`src/rtl/rom_read_arbiter_if.sv`:
```
// Reader/ROM bundle for rom_read_arbiter: client requests, grants, responses and the ROM port.
interface rom_read_arbiter_if #(
  parameter int NUM_REQ    = 4,
  parameter int DATA_WIDTH = 8,
  parameter int ADDR_WIDTH = 4
);
  logic [NUM_REQ-1:0]            req;
  logic [NUM_REQ*ADDR_WIDTH-1:0] req_addr;
  logic [NUM_REQ-1:0]            gnt;
  logic [NUM_REQ-1:0]            rsp_valid;
  logic [DATA_WIDTH-1:0]         rsp_data;
  logic [ADDR_WIDTH-1:0]         rom_addr;
  logic [DATA_WIDTH-1:0]         rom_dout;

  modport master (
    output req, req_addr, rom_dout,
    input  gnt, rsp_valid, rsp_data, rom_addr
  );

  modport slave (
    input  req, req_addr, rom_dout,
    output gnt, rsp_valid, rsp_data, rom_addr
  );
endinterface

```
`src/rtl/rom_read_arbiter.sv`:
```
// Round-robin arbiter sharing one synchronous-read ROM among NUM_REQ readers.
// Optional grant/conflict statistics counters: define ROM_READ_ARBITER_STATS_EN.
module rom_read_arbiter #(
  parameter int NUM_REQ     = 4,
  parameter int DATA_WIDTH  = 8,
  parameter int ADDR_WIDTH  = 4,
  parameter int ROM_LATENCY = 1
) (
  input  logic clk,
  input  logic rst,
  rom_read_arbiter_if.slave bus
`ifdef ROM_READ_ARBITER_STATS_EN
  ,
  output logic [NUM_REQ*16-1:0] stat_gnt_cnt,
  output logic [15:0]           stat_conflict_cnt
`endif
);

  localparam int PTR_W = (NUM_REQ > 1) ? $clog2(NUM_REQ) : 1;

  logic [PTR_W-1:0]      ptr;
  logic [PTR_W-1:0]      idx;
  logic [PTR_W-1:0]      winner;
  logic                  any_gnt;
  logic [NUM_REQ-1:0]    gnt;
  logic [ADDR_WIDTH-1:0] win_addr;
  logic [ADDR_WIDTH-1:0] addr_hold;
  logic                  tag_vld_p [ROM_LATENCY];
  logic [NUM_REQ-1:0]    tag_id_p  [ROM_LATENCY];

  // Scan starts at ptr and wraps; grant is suppressed while reset is held.
  always_comb begin
    idx      = '0;
    any_gnt  = 1'b0;
    winner   = '0;
    win_addr = '0;
    for (int i = 0; i < NUM_REQ; i++) begin
      idx = PTR_W'((int'(ptr) + i) % NUM_REQ);
      if (!any_gnt && bus.req[idx]) begin
        any_gnt = 1'b1;
        winner  = idx;
      end
    end
    any_gnt = any_gnt & ~rst;
    for (int i = 0; i < NUM_REQ; i++) begin
      if (winner == PTR_W'(i)) win_addr = bus.req_addr[i*ADDR_WIDTH +: ADDR_WIDTH];
    end
  end

  assign gnt          = any_gnt ? (NUM_REQ'(1) << winner) : '0;
  assign bus.gnt      = gnt;
  assign bus.rom_addr = any_gnt ? win_addr : addr_hold;
  assign bus.rsp_data = bus.rom_dout;
  assign bus.rsp_valid = tag_vld_p[ROM_LATENCY-1] ? tag_id_p[ROM_LATENCY-1] : '0;

  always_ff @(posedge clk or posedge rst) begin
    if (rst) begin
      ptr       <= '0;
      addr_hold <= '0;
    end else if (any_gnt) begin
      ptr       <= (winner == PTR_W'(NUM_REQ-1)) ? '0 : winner + PTR_W'(1);
      addr_hold <= win_addr;
    end
  end

  // Stage p0 captures the grant on the ROM address edge; last stage aligns with rom_dout.
  always_ff @(posedge clk or posedge rst) begin
    if (rst) begin
      for (int i = 0; i < ROM_LATENCY; i++) begin
        tag_vld_p[i] <= 1'b0;
        tag_id_p[i]  <= '0;
      end
    end else begin
      tag_vld_p[0] <= any_gnt;
      tag_id_p[0]  <= gnt;
      for (int i = 1; i < ROM_LATENCY; i++) begin
        tag_vld_p[i] <= tag_vld_p[i-1];
        tag_id_p[i]  <= tag_id_p[i-1];
      end
    end
  end

`ifdef ROM_READ_ARBITER_STATS_EN
  logic [15:0] gnt_cnt [NUM_REQ];
  logic [15:0] conflict_cnt;

  always_ff @(posedge clk or posedge rst) begin
    if (rst) begin
      for (int i = 0; i < NUM_REQ; i++) gnt_cnt[i] <= '0;
      conflict_cnt <= '0;
    end else begin
      for (int i = 0; i < NUM_REQ; i++) begin
        if (gnt[i] && gnt_cnt[i] != 16'hFFFF) gnt_cnt[i] <= gnt_cnt[i] + 16'd1;
      end
      if ($countones(bus.req) >= 2 && conflict_cnt != 16'hFFFF)
        conflict_cnt <= conflict_cnt + 16'd1;
    end
  end

  always_comb begin
    stat_gnt_cnt = '0;
    for (int i = 0; i < NUM_REQ; i++) stat_gnt_cnt[i*16 +: 16] = gnt_cnt[i];
  end
  assign stat_conflict_cnt = conflict_cnt;
`endif

endmodule

```
`src/flat_wrapper.sv`:
```
// flat-port wrapper written by rule: the top's interface ports become plain ports
module rom_read_arbiter_flat 
#(
  parameter int NUM_REQ     = 4,
  parameter int DATA_WIDTH  = 8,
  parameter int ADDR_WIDTH  = 4,
  parameter int ROM_LATENCY = 1
)
  (clk, rst, bus_req, bus_req_addr, bus_rom_dout, bus_gnt, bus_rsp_valid, bus_rsp_data, bus_rom_addr);
  rom_read_arbiter_if #(.NUM_REQ(NUM_REQ), .DATA_WIDTH(DATA_WIDTH), .ADDR_WIDTH(ADDR_WIDTH)) bus_i ();
  input  logic clk;
  input  logic rst;
  input wire logic [$bits(bus_i.req)-1:0] bus_req;
  input wire logic [$bits(bus_i.req_addr)-1:0] bus_req_addr;
  input wire logic [$bits(bus_i.rom_dout)-1:0] bus_rom_dout;
  output wire logic [$bits(bus_i.gnt)-1:0] bus_gnt;
  output wire logic [$bits(bus_i.rsp_valid)-1:0] bus_rsp_valid;
  output wire logic [$bits(bus_i.rsp_data)-1:0] bus_rsp_data;
  output wire logic [$bits(bus_i.rom_addr)-1:0] bus_rom_addr;
  assign bus_i.req = bus_req;
  assign bus_i.req_addr = bus_req_addr;
  assign bus_i.rom_dout = bus_rom_dout;
  assign bus_gnt = bus_i.gnt;
  assign bus_rsp_valid = bus_i.rsp_valid;
  assign bus_rsp_data = bus_i.rsp_data;
  assign bus_rom_addr = bus_i.rom_addr;
  rom_read_arbiter #(.NUM_REQ(NUM_REQ), .DATA_WIDTH(DATA_WIDTH), .ADDR_WIDTH(ADDR_WIDTH), .ROM_LATENCY(ROM_LATENCY)) u_core (.clk(clk), .rst(rst), .bus(bus_i));
endmodule
```
`config.mk`:
```
export PLATFORM = asap7
export DESIGN_NAME = rom_read_arbiter_flat
export DESIGN_NICKNAME = d
export VERILOG_FILES = /design/src/rtl/rom_read_arbiter_if.sv /design/src/rtl/rom_read_arbiter.sv /design/src/flat_wrapper.sv
export SDC_FILE = /design/constraint.sdc
export NUM_CORES = 1
export LEC_CHECK = 0
export ABC_AREA = 1
export BUFFER_PORTS_ARGS = -buffer_cell BUFx4_ASAP7_75t_R
export CAP_MARGIN = 20
export CORE_ASPECT_RATIO = 0.75
export CORE_MARGIN = 1.5
export CORE_UTILIZATION = 46
export CORNER = BC
export DETAILED_ROUTE_END_ITERATION = 16
export PLACE_DENSITY = 0.78
export SLEW_MARGIN = 10
export SYNTH_ARGS = -nofsm -noshare
export SYNTH_HDL_FRONTEND = slang
export SYNTH_SLANG_ARGS = --single-unit
```
`constraint.sdc`:
```
# times in ps, capacitances in fF
create_clock -name clk -period 210 [get_ports clk]
set_input_delay 10.5 -clock clk [delete_from_list [all_inputs] [get_ports clk]]
set_output_delay 10.5 -clock clk [all_outputs]
set_load 1 [all_outputs]
```
Word-level counts from Yosys, hierarchy flattened
Index checks and enable logic that the tools add are counted.

$add $sub $neg: 4. Multiply operators: 0. Divide/modulo/power cells: 0. Order comparisons: 4. Equality and inequality tests: 3. Shift operators: 1. Muxes and demuxes: 24. Bitwise logic cells: 2. Reduce and logical (&&, ||, !) cells: 7.

Operators by type and width (count): $mux W4 (7); $lt A2 B3 Y1 const B (4); $mux W2 (5); $bmux W1 S2 (4); $mux W1 (8); $add A2 B1 Y2 const B (2); $add A2 B2 Y2 const B (2); $eq A2 B2 Y1 const B (2); $shl A1 B2 Y4 const A (1); $logic_and A1 B1 Y1 (3); $logic_not A1 Y1 (3); $eq A2 B1 Y1 const B (1); $logic_not A2 Y1 (1); $and A1 B1 Y1 (1); $not A1 Y1 (1).

Register bits after elaboration: 11. Latch bits: 0. Bits in writable memories: 0. ROM bits: 0. Bits of input ports: 30. Output and inout port bits: 20. Logic and storage cells: 49. Memories kept: 0.

Depth between registers and ports, before layout
Gate-level depths: netlist of run 1.

Depth after elaboration: 18. Gate-level depth with buffers: 13. Mapped depth without buffers: 12.

Worst setup path after synthesis of run 1
Ideal clock, no wire load.

Kind: flip-flop to flip-flop. From: register u_core.ptr[0]. To: register u_core.addr_hold[0]. Setup time: 15.4 ps. Arrival: 215.0 ps. Data required time: 194.6 ps. Setup slack: -20.4 ps. Cell stages (with the launch flop): 13. Buffers on the path: 2. Cells stage by stage: DFFASRHQNx1 -> BUFx6f -> BUFx12f -> NAND2x2 -> OAI21x1 -> NAND2x2 -> NAND2x2 -> NAND2x2 -> INVx2 -> OAI21x1 -> AND3x1 -> NOR2x1 -> AOI21x1.

Word-level cells in the longest chain between the ends: 18. Elaborated cells on any way between the ends: 35.

Ends and longest elaborated chain: from (decl) (line rom_read_arbiter.sv:21) `logic [PTR_W-1:0] ptr;`; from (signal assigned) (line rom_read_arbiter.sv:61) `ptr <= (winner == PTR_W'(NUM_REQ-1)) ? '0 : winner + PTR_W'(1);`; parallel branches: the longest is 17 deep, another holds $add A2 B1 Y2; $mux W4 (*); net bus_rom_addr[0] (line flat_wrapper.sv:19) `output wire logic [$bits(bus_i.rom_addr)-1:0] bus_rom_addr;`; to (signal assigned) (line rom_read_arbiter.sv:62) `addr_hold <= win_addr;`; to (decl) (line rom_read_arbiter.sv:27) `logic [ADDR_WIDTH-1:0] addr_hold;`.

Mark *: on every way through the listed nets, which the timed path passes. The select of a mux whose other input is x is not followed. A chain may end at the register's enable or synchronous reset.

Worst setup path in the final report of run 1
From: register u_core.ptr[0]. To: output bus_rom_addr[0].

Word-level cells in the longest chain between the ends: 18. Elaborated cells on any way between the ends: 35.

Ends and longest elaborated chain: parallel branches: the longest is 17 deep, another holds $add A2 B1 Y2; $mux W4 (*) (line rom_read_arbiter.sv:52) `assign bus.rom_addr = any_gnt ? win_addr : addr_hold;`; to (decl) (line flat_wrapper.sv:19).

Every way passes the cells marked *. The select of a mux whose other input is x is not followed.

==> summary.md, run 1 <==
| Metric | Value |
|---|---|
| Total CTS buffers | `3` |
| Initial Util | `between 40% and 50%` |
| M2 WL | `166 um` |
| Fraction of layout cells with a size suffix above 1 | `45.5%` |
| Final #Nets | `251` |
| Final Hold Vio Count | `0` |
| Netlist cell types | `25` |
| Detailed Place HPWL | `325 um` |
| Post-route ant nets | `0` |
| Critical Path End | `bus_rom_addr[0]` |
| M4 routed WL | `approximately 28 um` |
| Reg2Reg Setup Slack | `-41 ps` |
| DR vias/cell | `around 6` |
| Crit path launch | `u_core.ptr[0]` |
| Slew Limit Fails | `0` |
| Grt total ovfl | `0` |
| Worst Hold Class | `primary input to asynchronous set/reset pin` |
| Worst reg2reg path depth | `13` |
| Tmin final | `279 ps` |
| Total number of vias | `1508` |
| Syn_area_per_cell | `0.122 um2` |
| Failing checks | `setup timing` |
| Die Y-Extent | `8.40 um` |
| Largest net degree at the start of global routing | `12` |
| Worst-skew pair later-pin latency | `29 ps` |
| Area growth from synthesis to layout | `45.6%` |
| Warnings, synthesis | `1` |
| Setup TNS | `-801 ps` |
| IO buf count | `33` |
| Clock-pin slew on the worst setup and hold paths | `around 15 ps` |
| H-tree levels | `1` |
| CP endpoint kind | `output pin` |
| Register area share after synthesis | `23.3%` |
| Drt first pass iters | `2` |
| Hold Buf Count CTS | `0` |
| End of the worst register-to-register path | `u_core.addr_hold[0]` |
| CTS Buffer Depth | `2` |
| Fill count | `188` |
| DR WL/cell | `~1.6 um` |
| Setup slack after layout | `-69.4 ps` |
| Layout Cells excl Fill | `258` |
| Rows | `19` |
| Crit path kind | `flip-flop to output pin` |
| Root Buffer | `BUFx2` |
| CORE AREA | `~37 um2` |
| Worst slew pin tran | `39.7 ps` |
| Required time of the critical path | `about 200 ps` |
| # diodes | `0` |
| Worst-path maximum fanout | `5` |
| Achievable Freq | `3580 MHz` |
| CTS tree | `built` |
| Routability congestion estimate | `just under 0.5` |
| Worst Clk Skew | `1.37 ps` |
| Cells after Synth | `147` |
| Die Area | `85.7 um2` |
| Vias in the first global route | `approximately 1500` |
| Hold Worst Slack | `1.54 ps` |
| Initial detailed-routing violation count | `28` |
| Residual DRC count | `0` |
| Final setup viols | `18` |
| Final Cycle Share | `133%` |
| Register bit count reported by yosys | `11` |
| Placed cells | `246` |
| I/O pin count | `50` |
| Worst EP arrival | `roughly 270 ps` |
| First-pass GRT wire length | `667 um` |
| M3 Wirelength | `183 um` |
| GRT Util Overall | `6.10%` |
| Worst reg2reg startpoint | `u_core.ptr[0]` |
| Worst slew margin | `a little under 90%` |
| Commonest non-fill, non-tap cell in the layout | `BUFx3` |
| Syn Std Cell Area | `17.9 um2` |
| TritonCTS sink count | `11` |
| Startpoint Class | `flip-flop` |
| Max_cap viols | `0` |
| Status | `complete, but fails checks` |
| RSZ-0062 raised after global routing | `yes` |
| Most frequent cells in the layout | `BUFx3 (32), BUFx4 (29), NAND2x1 (25)` |
| Routed WL | `403 um` |
| Chip width | `10.2 um` |
## layout make-up
class / count / area (um2) / share of cell area [%]
clock buffers: 4 / 0.292 / 1.12
flip-flops and latches: 11 / 4.17 / 16.0
well taps: 38 / 1.11 / 4.26
inverters: 11 / 0.569 / 2.18
multi-input cells: 111 / 12.2 / 47.0
repair buffers: 72 / 7.17 / 27.5
tie cells: 11 / 0.481 / 1.85
## logic make-up after synthesis
kind of cell              Yosys count  share of synthesized area (%)
and+or+nand+nor                    85                           48.3
xor gates and xnor gates            2                           1.79
AOI/OAI and AO/OA                  24                           15.8
other                               1                          0.244
buffers and inverters              24                           10.5
DFF                                11                           23.3
## cell usage after synthesis, drive strengths merged
| cell type | n | area (um2) |
|---|---|---|
| NAND3 | 9 | 1.44 |
| AOI21 | 14 | 1.63 |
| AND3 | 10 | 1.01 |
| XOR2 | 1 | 0.160 |
| AND2 | 6 | 0.525 |
| DFFASRHQN | 11 | 4.17 |
| OAI21 | 8 | 0.933 |
| NOR3 | 1 | 0.160 |
| BUF | 13 | 1.33 |
| XNOR2 | 1 | 0.160 |
| AO21 | 1 | 0.0875 |
| TIEHI | 1 | 0.0437 |
| INV | 11 | 0.554 |
| NAND2 | 34 | 3.27 |
| AOI211 | 1 | 0.175 |
| NOR2 | 25 | 2.25 |
## state kept, by name, indices dropped and copies added (netlist names)
name	cells
u_core.tag_id_p	4
u_core.tag_vld_p	1
u_core.addr_hold	4
u_core.ptr	2
## how the worst min path moves through the flow
stage / start / to / slack [ps] / depth (start not counted)
5_1_grt: rst / u_core.addr_hold[3] / 2 / 3
2_1_floorplan: rst / u_core.addr_hold[0] / 11 / 1
4_1_cts: rst / u_core.tag_id_p[0] / 1 / 3
3_3_place_gp: bus_rom_dout[1] / bus_rsp_data[1] / 21 / 0
6_report: rst / u_core.tag_vld_p / 2 / 3
3_5_place_dp: bus_rom_dout[1] / bus_rsp_data[1] / 21 / 0
## through the flow
| stage | util [%] | cell area (um2) | setup slack, ps |
|---|---|---|---|
| 3_3_place_gp | 66.6 | 24.5 | -36.1 |
| 2_1_floorplan | - | 18.4 | -18.4 |
| 6_report | 70.7 | 26.0 | -69.4 |
| 4_1_cts | 70.4 | 25.9 | -69.4 |
| 3_5_place_dp | 66.6 | 24.5 | -38.2 |
| 5_1_grt | 70.7 | 26.0 | -79.9 |
## metal layers
metal | vias to the layer above | part of all wire, % | GRT usage [%]
M7 | - | 0 | 0
M6 | 0 | 0 | 0.0743
M5 | 2 | 6.0 | 3.08
M4 | 37 | 6.9 | 0.772
M3 | 81 | 45 | 11.2
M2 | 793 | 41 | 14.8
M1 | 595 | - | -
## repair_timing
item	4_1_cts	5_1_grt
gates cloned	3	0
resized for setup	11	2
setup buffers	5	0
pin swaps	25	8
setup endpoints to repair	18	18
## critical path: stages (launching register included)
cell and delay [ps]:
DFFASRHQNx1 46, BUFx6f 20, BUFx6f 16, AND2x4 16, BUFx3 12, OAI21x1 12, AND3x1 21, NAND2x1 9
OAI21x1 11, BUFx6f 18, AND3x1 19, NOR2x1 9, AOI21x1 13, BUFx4f 15
Power of run 1 is left out: the tool's default activity adds up to more than one toggle a clock period on the data nets, which glitch-free logic cannot reach.
==> run 2: changes to the inputs <==
--- a/config.mk
+++ b/config.mk
@@ -14,6 +14,7 @@
 export CORNER = BC
 export DETAILED_ROUTE_END_ITERATION = 16
 export PLACE_DENSITY = 0.78
+export SKIP_CTS_REPAIR_TIMING = 1
 export SLEW_MARGIN = 10
 export SYNTH_ARGS = -nofsm -noshare
 export SYNTH_HDL_FRONTEND = slang
==> run 2 against run 1 <==
The run still ends with setup timing unresolved. Global-route usage down 0.41 points. Largest cell class unchanged. Final cell count down 1.2%. Critical endpoint is now bus_rom_addr[1]. Design area is 1.9% higher. Clock-buffer cell count unchanged. Sequential share of layout area fell by 0.30 points. Clock skew increased by 0.89 ps. Register-to-register slack got worse by 3 ps. Routed wire length is 3.0% higher.
==> summary.md, run 2 (synthesized netlist as in run 1, its figures left out) <==
| Metric | Value |
|---|---|
| Status | `complete, but fails checks` |
| Failing checks | `setup timing` |
| Post-route ant nets | `0 (unchanged)` |
| Rows | `19 (unchanged)` |
| Final Hold Vio Count | `0 (unchanged)` |
| CP endpoint kind | `output pin` |
| CORE AREA | `36.8 um2 (unchanged)` |
| TritonCTS sink count | `11 (unchanged)` |
| CP bufs+invs | `4 (-1)` |
| Max_cap viols | `0 (unchanged)` |
| Achievable Freq | `3500 MHz (-2.2%)` |
| Worst Clk Skew | `2.26 ps (+0.894 ps)` |
| Worst EP arrival | `275 ps (+6 ps)` |
| Detailed Place HPWL | `325 um (unchanged)` |
| IO buf count | `33 (unchanged)` |
| DR WL/cell | `1.63 um (+4.2%)` |
| M2 WL | `170 um (+2.4%)` |
| Worst path cell trace | `BUFx6f, NAND2x1, INVx1, NOR2x1, NAND2x2, NOR2x1, AOI21x1, AOI21x1, BUFx6f, AND3x1, NOR2x1, AOI21x1, BUFx4` |
| Slew Limit Fails | `0 (unchanged)` |
| Clock-pin slew on the worst setup and hold paths | `16 ps (about the same)` |
| Largest net degree at the start of global routing | `12 (unchanged)` |
| Fill count | `175 (-6.9%)` |
| Die Y-Extent | `8.40 um (unchanged)` |
| Startpoint Class | `flip-flop` |
| Tmin final | `286 ps (+6.40 ps)` |
| Drt first pass iters | `2 (unchanged)` |
| Initial Util | `48.6% (unchanged)` |
| Delay-heaviest family, CP | `simple AND/OR/NAND/NOR gates` |
| Final #Nets | `248 (-1.2%)` |
| Final Cycle Share | `136% (+3.0 points)` |
| Critical path's largest stage delay | `47 ps (about the same)` |
| Total number of vias | `1523 (+0.99%)` |
| Crit-path slowest cell | `DFFASRHQNx1` |
| M4 routed WL | `29 um (+3.6%)` |
| CTS tree | `built` |
| I/O pin count | `50 (unchanged)` |
| Worst Hold Class | `primary input to asynchronous set/reset pin` |
| Worst-skew pair later-pin latency | `30 ps (about the same)` |
| Worst-path maximum fanout | `5 (unchanged)` |
| RSZ-0062 raised after global routing | `yes` |
| End of the worst register-to-register path | `u_core.addr_hold[0]` |
| Total CTS buffers | `3 (unchanged)` |
| Worst reg2reg startpoint | `u_core.ptr[0]` |
| Worst reg2reg path depth | `13 (unchanged)` |
| Routed WL | `415 um (+3.0%)` |
| Reg2Reg Setup Slack | `-44 ps (-3 ps)` |
| Most frequent cells in the layout | `BUFx3 (28), BUFx4 (26), NAND2x1 (21), NOR2x1 (21), AOI21x1 (14)` |
| H-tree levels | `1 (unchanged)` |
| Routability congestion estimate | `0.491 (unchanged)` |
| First-pass GRT wire length | `624 um (-6.4%)` |
| CTS Buffer Depth | `2 (unchanged)` |
| DR vias/cell | `5.97 (+2.2%)` |
| Fraction of layout cells with a size suffix above 1 | `47.9% (+2.5 points)` |
| Setup TNS | `-841 ps (-39.7 ps)` |
| Residual DRC count | `0 (unchanged)` |
| Commonest non-fill, non-tap cell in the layout | `BUFx3` |
| Worst slew pin tran | `50.5 ps (+10.8 ps)` |
| Root Buffer | `BUFx2` |
| Grt total ovfl | `0 (unchanged)` |
| # diodes | `0 (unchanged)` |
| Worst slew margin | `84.2% (-3.4 points)` |
| Critical Path Stages | `13 (unchanged)` |
| Setup slack after layout | `-75.8 ps (-6.40 ps)` |
| Area growth from synthesis to layout | `48.3%` |
| Die Area | `85.7 um2 (unchanged)` |
| Largest regs | `u_core.addr_hold x4, u_core.tag_id_p x4, u_core.ptr x2` |
| Final setup viols | `18 (unchanged)` |
| GRT Util Overall | `5.70% (-0.41 points)` |
| Initial detailed-routing violation count | `14 (-50%)` |
| Crit path kind | `flip-flop to output pin` |
| M3 Wirelength | `189 um (+3.3%)` |
| Chip width | `10.2 um (unchanged)` |
| Vias in the first global route | `1398 (-5.0%)` |
| Required time of the critical path | `200 ps (about the same)` |
## run 2: changes by cell type in the layout (fill, tap and decap cells not counted), moves of 2 or more
cell     delta
BUFx3       -4
BUFx4       -3
NAND2x1     -4
BUFx6f      +3
NOR2x2      +2
NOR2x1      -2
NAND2x2     +4
## run 2: stage by stage
stage / area (um2) / setup slack [ps] / utilization (%) / hold WS, ps / std cells
final: 26.5 / -75.8 / 72.0 / 1.03 / 255
after global placement: 24.5 / -36.1 / 66.6 / 21.0 / 246
after CTS: 24.8 / -73.5 / 67.4 / 1.45 / 250
after global routing: 26.5 / -84.5 / 72.0 / 1.65 / 255
after detailed placement: 24.5 / -38.2 / 66.6 / 21.0 / 246
after floorplan: 18.4 / -18.4 / - / 10.8 / 157
## run 2: layout make-up
class / count / area (um2) / share of cell area, %
inverter: 11 / 0.554 / 2.09
clock buffer: 4 / 0.292 / 1.10
timing repair buffer: 69 / 7.22 / 27.2
sequential: 11 / 4.17 / 15.7
multi-input combinational: 111 / 12.7 / 47.9
tie: 11 / 0.481 / 1.81
tap: 38 / 1.11 / 4.18
## run 2: layer usage
metal / GRT usage [%] / part of all wire [%]
M4: 0.917 / 7.0
M5: 3.08 / 6.0
M6: 0.0743 / 0
M3: 10.2 / 46
M2: 13.8 / 41
M7: 0 / 0
## run 2: worst max path at each step
stage	startpoint	endpoint	slack [ps]
2_1_floorplan	u_core.ptr[0]	u_core.addr_hold[0]	-18
3_3_place_gp	u_core.ptr[0]	bus_rom_addr[3]	-36
3_5_place_dp	u_core.ptr[0]	bus_rom_addr[3]	-38
4_1_cts	u_core.ptr[0]	bus_rom_addr[3]	-74
5_1_grt	u_core.ptr[0]	bus_rom_addr[1]	-84
6_report	u_core.ptr[0]	bus_rom_addr[1]	-76
## run 2: worst reg2reg max path: stages, from the launching register on
cell and delay (ps):
DFFASRHQNx1 47, BUFx6f 20, NAND2x1 19, INVx1 15
NOR2x1 15, NAND2x2 10, NOR2x1 15, AOI21x1 10
AOI21x1 14, BUFx3 20, AND3x1 21, NOR2x1 9
AOI21x1 12, BUFx3 14
Power of run 2 is left out for the same reason.
==> run 3: changes to the inputs <==
==> constraint.sdc (replaced) <==
# times in ps, capacitances in fF
create_clock -name clk -period 210 [get_ports clk]
set_input_delay 31.5 -clock clk [delete_from_list [all_inputs] [get_ports clk]]
set_output_delay 31.5 -clock clk [all_outputs]
set_load 1 [all_outputs]
==> run 3 against run 2 <==
The run still ends with setup timing unresolved. Routed wire length grew 2.2%. Sequential share of layout area shrank 0.077 points. Non-clock buffer count increased by 7. Clock skew down 1.4 ps. Clock-buffer cell count unchanged. Via count up 0.85%. Critical endpoint is now bus_rom_addr[2]. Largest cell class unchanged.
==> summary.md, run 3 (synthesized netlist as in run 1, its figures left out) <==
| Metric | Value |
|---|---|
| Initial Util | `48.6% (unchanged)` |
| Fill count | `179 (+2.3%)` |
| GRT Util Overall | `5.47% (-0.23 points)` |
| Drt first pass iters | `2 (unchanged)` |
| Residual DRC count | `0 (unchanged)` |
| Fraction of layout cells with a size suffix above 1 | `47.8% (-0.16 points)` |
| Final setup viols | `18 (unchanged)` |
| Final #Nets | `255 (+2.8%)` |
| Total CTS buffers | `3 (unchanged)` |
| Placed cells | `246 (unchanged)` |
| Most frequent cells in the layout | `BUFx3 (34), BUFx4 (28), NAND2x1 (25)` |
| Status | `complete, but fails checks` |
| Crit path kind | `flip-flop to output pin` |
| Slew Limit Fails | `0 (unchanged)` |
| Layout Cells excl Fill | `262 (+2.7%)` |
| Post-route ant nets | `0 (unchanged)` |
| Worst-skew pair later-pin latency | `29 ps (about the same)` |
| Max_cap viols | `0 (unchanged)` |
| I/O pin count | `50 (unchanged)` |
| H-tree levels | `1 (unchanged)` |
| Worst slew pin tran | `38.6 ps (-11.9 ps)` |
| Worst path cell trace | `BUFx6f, BUFx6f, NAND2x1, NAND2x1, BUFx6f, NOR2x1, OAI21x1, NAND2x1, OAI21x1, BUFx6f, NAND3x1, NAND2x1, NOR2x1, AOI21x1, BUFx4` |
| Placement Setup Slack | `-61.1 ps (-22.9 ps)` |
| M3 Wirelength | `204 um (+7.9%)` |
| Rows | `19 (unchanged)` |
| Initial detailed-routing violation count | `7 (-7)` |
| Failing checks | `setup timing` |
| Worst EP arrival | `281 ps (+5 ps)` |
| Critical path's largest stage delay | `43 ps (-4 ps)` |
| Chip width | `10.2 um (unchanged)` |
| Worst-path maximum fanout | `6 (+1)` |
| DR WL/cell | `1.62 um (-0.56%)` |
| Worst slew margin | `87.9% (+3.7 points)` |
| Commonest non-fill, non-tap cell in the layout | `BUFx3` |
| Worst Hold Class | `primary input to asynchronous set/reset pin` |
| Worst Clk Skew | `0.901 ps (-1.36 ps)` |
| Detailed Place HPWL | `328 um (+0.95%)` |
| CP endpoint kind | `output pin` |
| Clock-pin slew on the worst setup and hold paths | `16 ps (about the same)` |
| CORE AREA | `36.8 um2 (unchanged)` |
| M2 WL | `152 um (-11%)` |
| Final Hold Vio Count | `0 (unchanged)` |
| DR vias/cell | `5.86 (-1.8%)` |
| Root Buffer | `BUFx2` |
| Die Y-Extent | `8.40 um (unchanged)` |
| Final core occ | `72.4% (+0.36 points)` |
| First-pass GRT wire length | `603 um (-3.4%)` |
| Achievable Freq | `3200 MHz (-8.4%)` |
| TritonCTS sink count | `11 (unchanged)` |
| Die Area | `85.7 um2 (unchanged)` |
| CTS Buffer Depth | `2 (unchanged)` |
| IO buf count | `33 (unchanged)` |
| Area growth from synthesis to layout | `49.1%` |
| Startpoint Class | `flip-flop` |
| Routed WL | `424 um (+2.2%)` |
| RSZ-0062 raised after global routing | `yes` |
| Vias in the first global route | `1398 (unchanged)` |
| Crit-path slowest cell | `DFFASRHQNx1` |
| # diodes | `0 (unchanged)` |
| Largest regs | `u_core.addr_hold x4, u_core.tag_id_p x4, u_core.ptr x2` |
| Largest net degree at the start of global routing | `13 (+1)` |
| Grt total ovfl | `0 (unchanged)` |
| Routability congestion estimate | `0.493 (+0.41%)` |
| Final Cycle Share | `149% (+13 points)` |
| Setup slack after layout | `-102 ps (-26.3 ps)` |
| Required time of the critical path | `179 ps (-21 ps)` |
| Tmin final | `312 ps (+26.3 ps)` |
| CTS tree | `built` |
| Total number of vias | `1536 (+0.85%)` |
| M4 routed WL | `38 um (+31%)` |
## run 3: changes by cell type in the layout (fill, tap and decap cells not counted), moves of 2 or more
cell | previous run | this run
BUFx3 | 28 | 34
BUFx4 | 26 | 28
BUFx6f | 9 | 11
NAND2x1 | 21 | 25
NAND2x2 | 13 | 9
## run 3: critical path: cells and delay by family (launching register included)
family | cells | cell delay (ps)
AOI/OAI and AO/OA | 3 | 39
buffers and inverters | 5 | 90
DFF | 1 | 43
and+or+nand+nor | 7 | 74
## run 3: final cells by class
cell class	count	area (um2)	area share, %
multi-input combinational	111	12.3	46.0
timing repair buffer	76	7.79	29.2
sequential	11	4.17	15.6
tap	38	1.11	4.16
inverter	11	0.569	2.13
tie	11	0.481	1.80
clock buffer	4	0.292	1.09
## run 3: path summary, 6_finish.rpt
path / from / endpoint / slack [ps] / cells past startpoint
setup / recovery: u_core.ptr[0] / bus_rom_addr[2] / -102 / 15
hold / removal: rst / u_core.tag_id_p[1] / 22 / 3
setup reg to reg: u_core.ptr[0] / u_core.ptr[1] / -48 / 14
hold reg to reg: u_core.addr_hold[2] / u_core.addr_hold[2] / 48 / 2
max in group asynchronous: rst / u_core.ptr[1] / 174 / 3
min in group clk: bus_req_addr[10] / u_core.addr_hold[2] / 23 / 3
## run 3: per-layer routing
| metal | GRT usage, % | share of wire (%) | vias up |
|---|---|---|---|
| M1 | - | - | 603 |
| M5 | 3.23 | 6.8 | 0 |
| M6 | 0 | 0 | 0 |
| M7 | 0 | 0 | - |
| M2 | 12.6 | 36 | 809 |
| M3 | 10.0 | 48 | 83 |
| M4 | 0.965 | 9.0 | 41 |
## run 3: through the flow
stage / cell area, um2 / hold slack [ps] / TNS, ps
final: 26.7 / 21.8 / -1083
after global placement: 24.5 / 46.0 / -638
after floorplan: 18.5 / 31.8 / -274
after global routing: 26.7 / 23.2 / -1210
after detailed placement: 24.5 / 46.3 / -678
after CTS: 24.8 / 22.5 / -985
Power of run 3 is left out for the same reason.
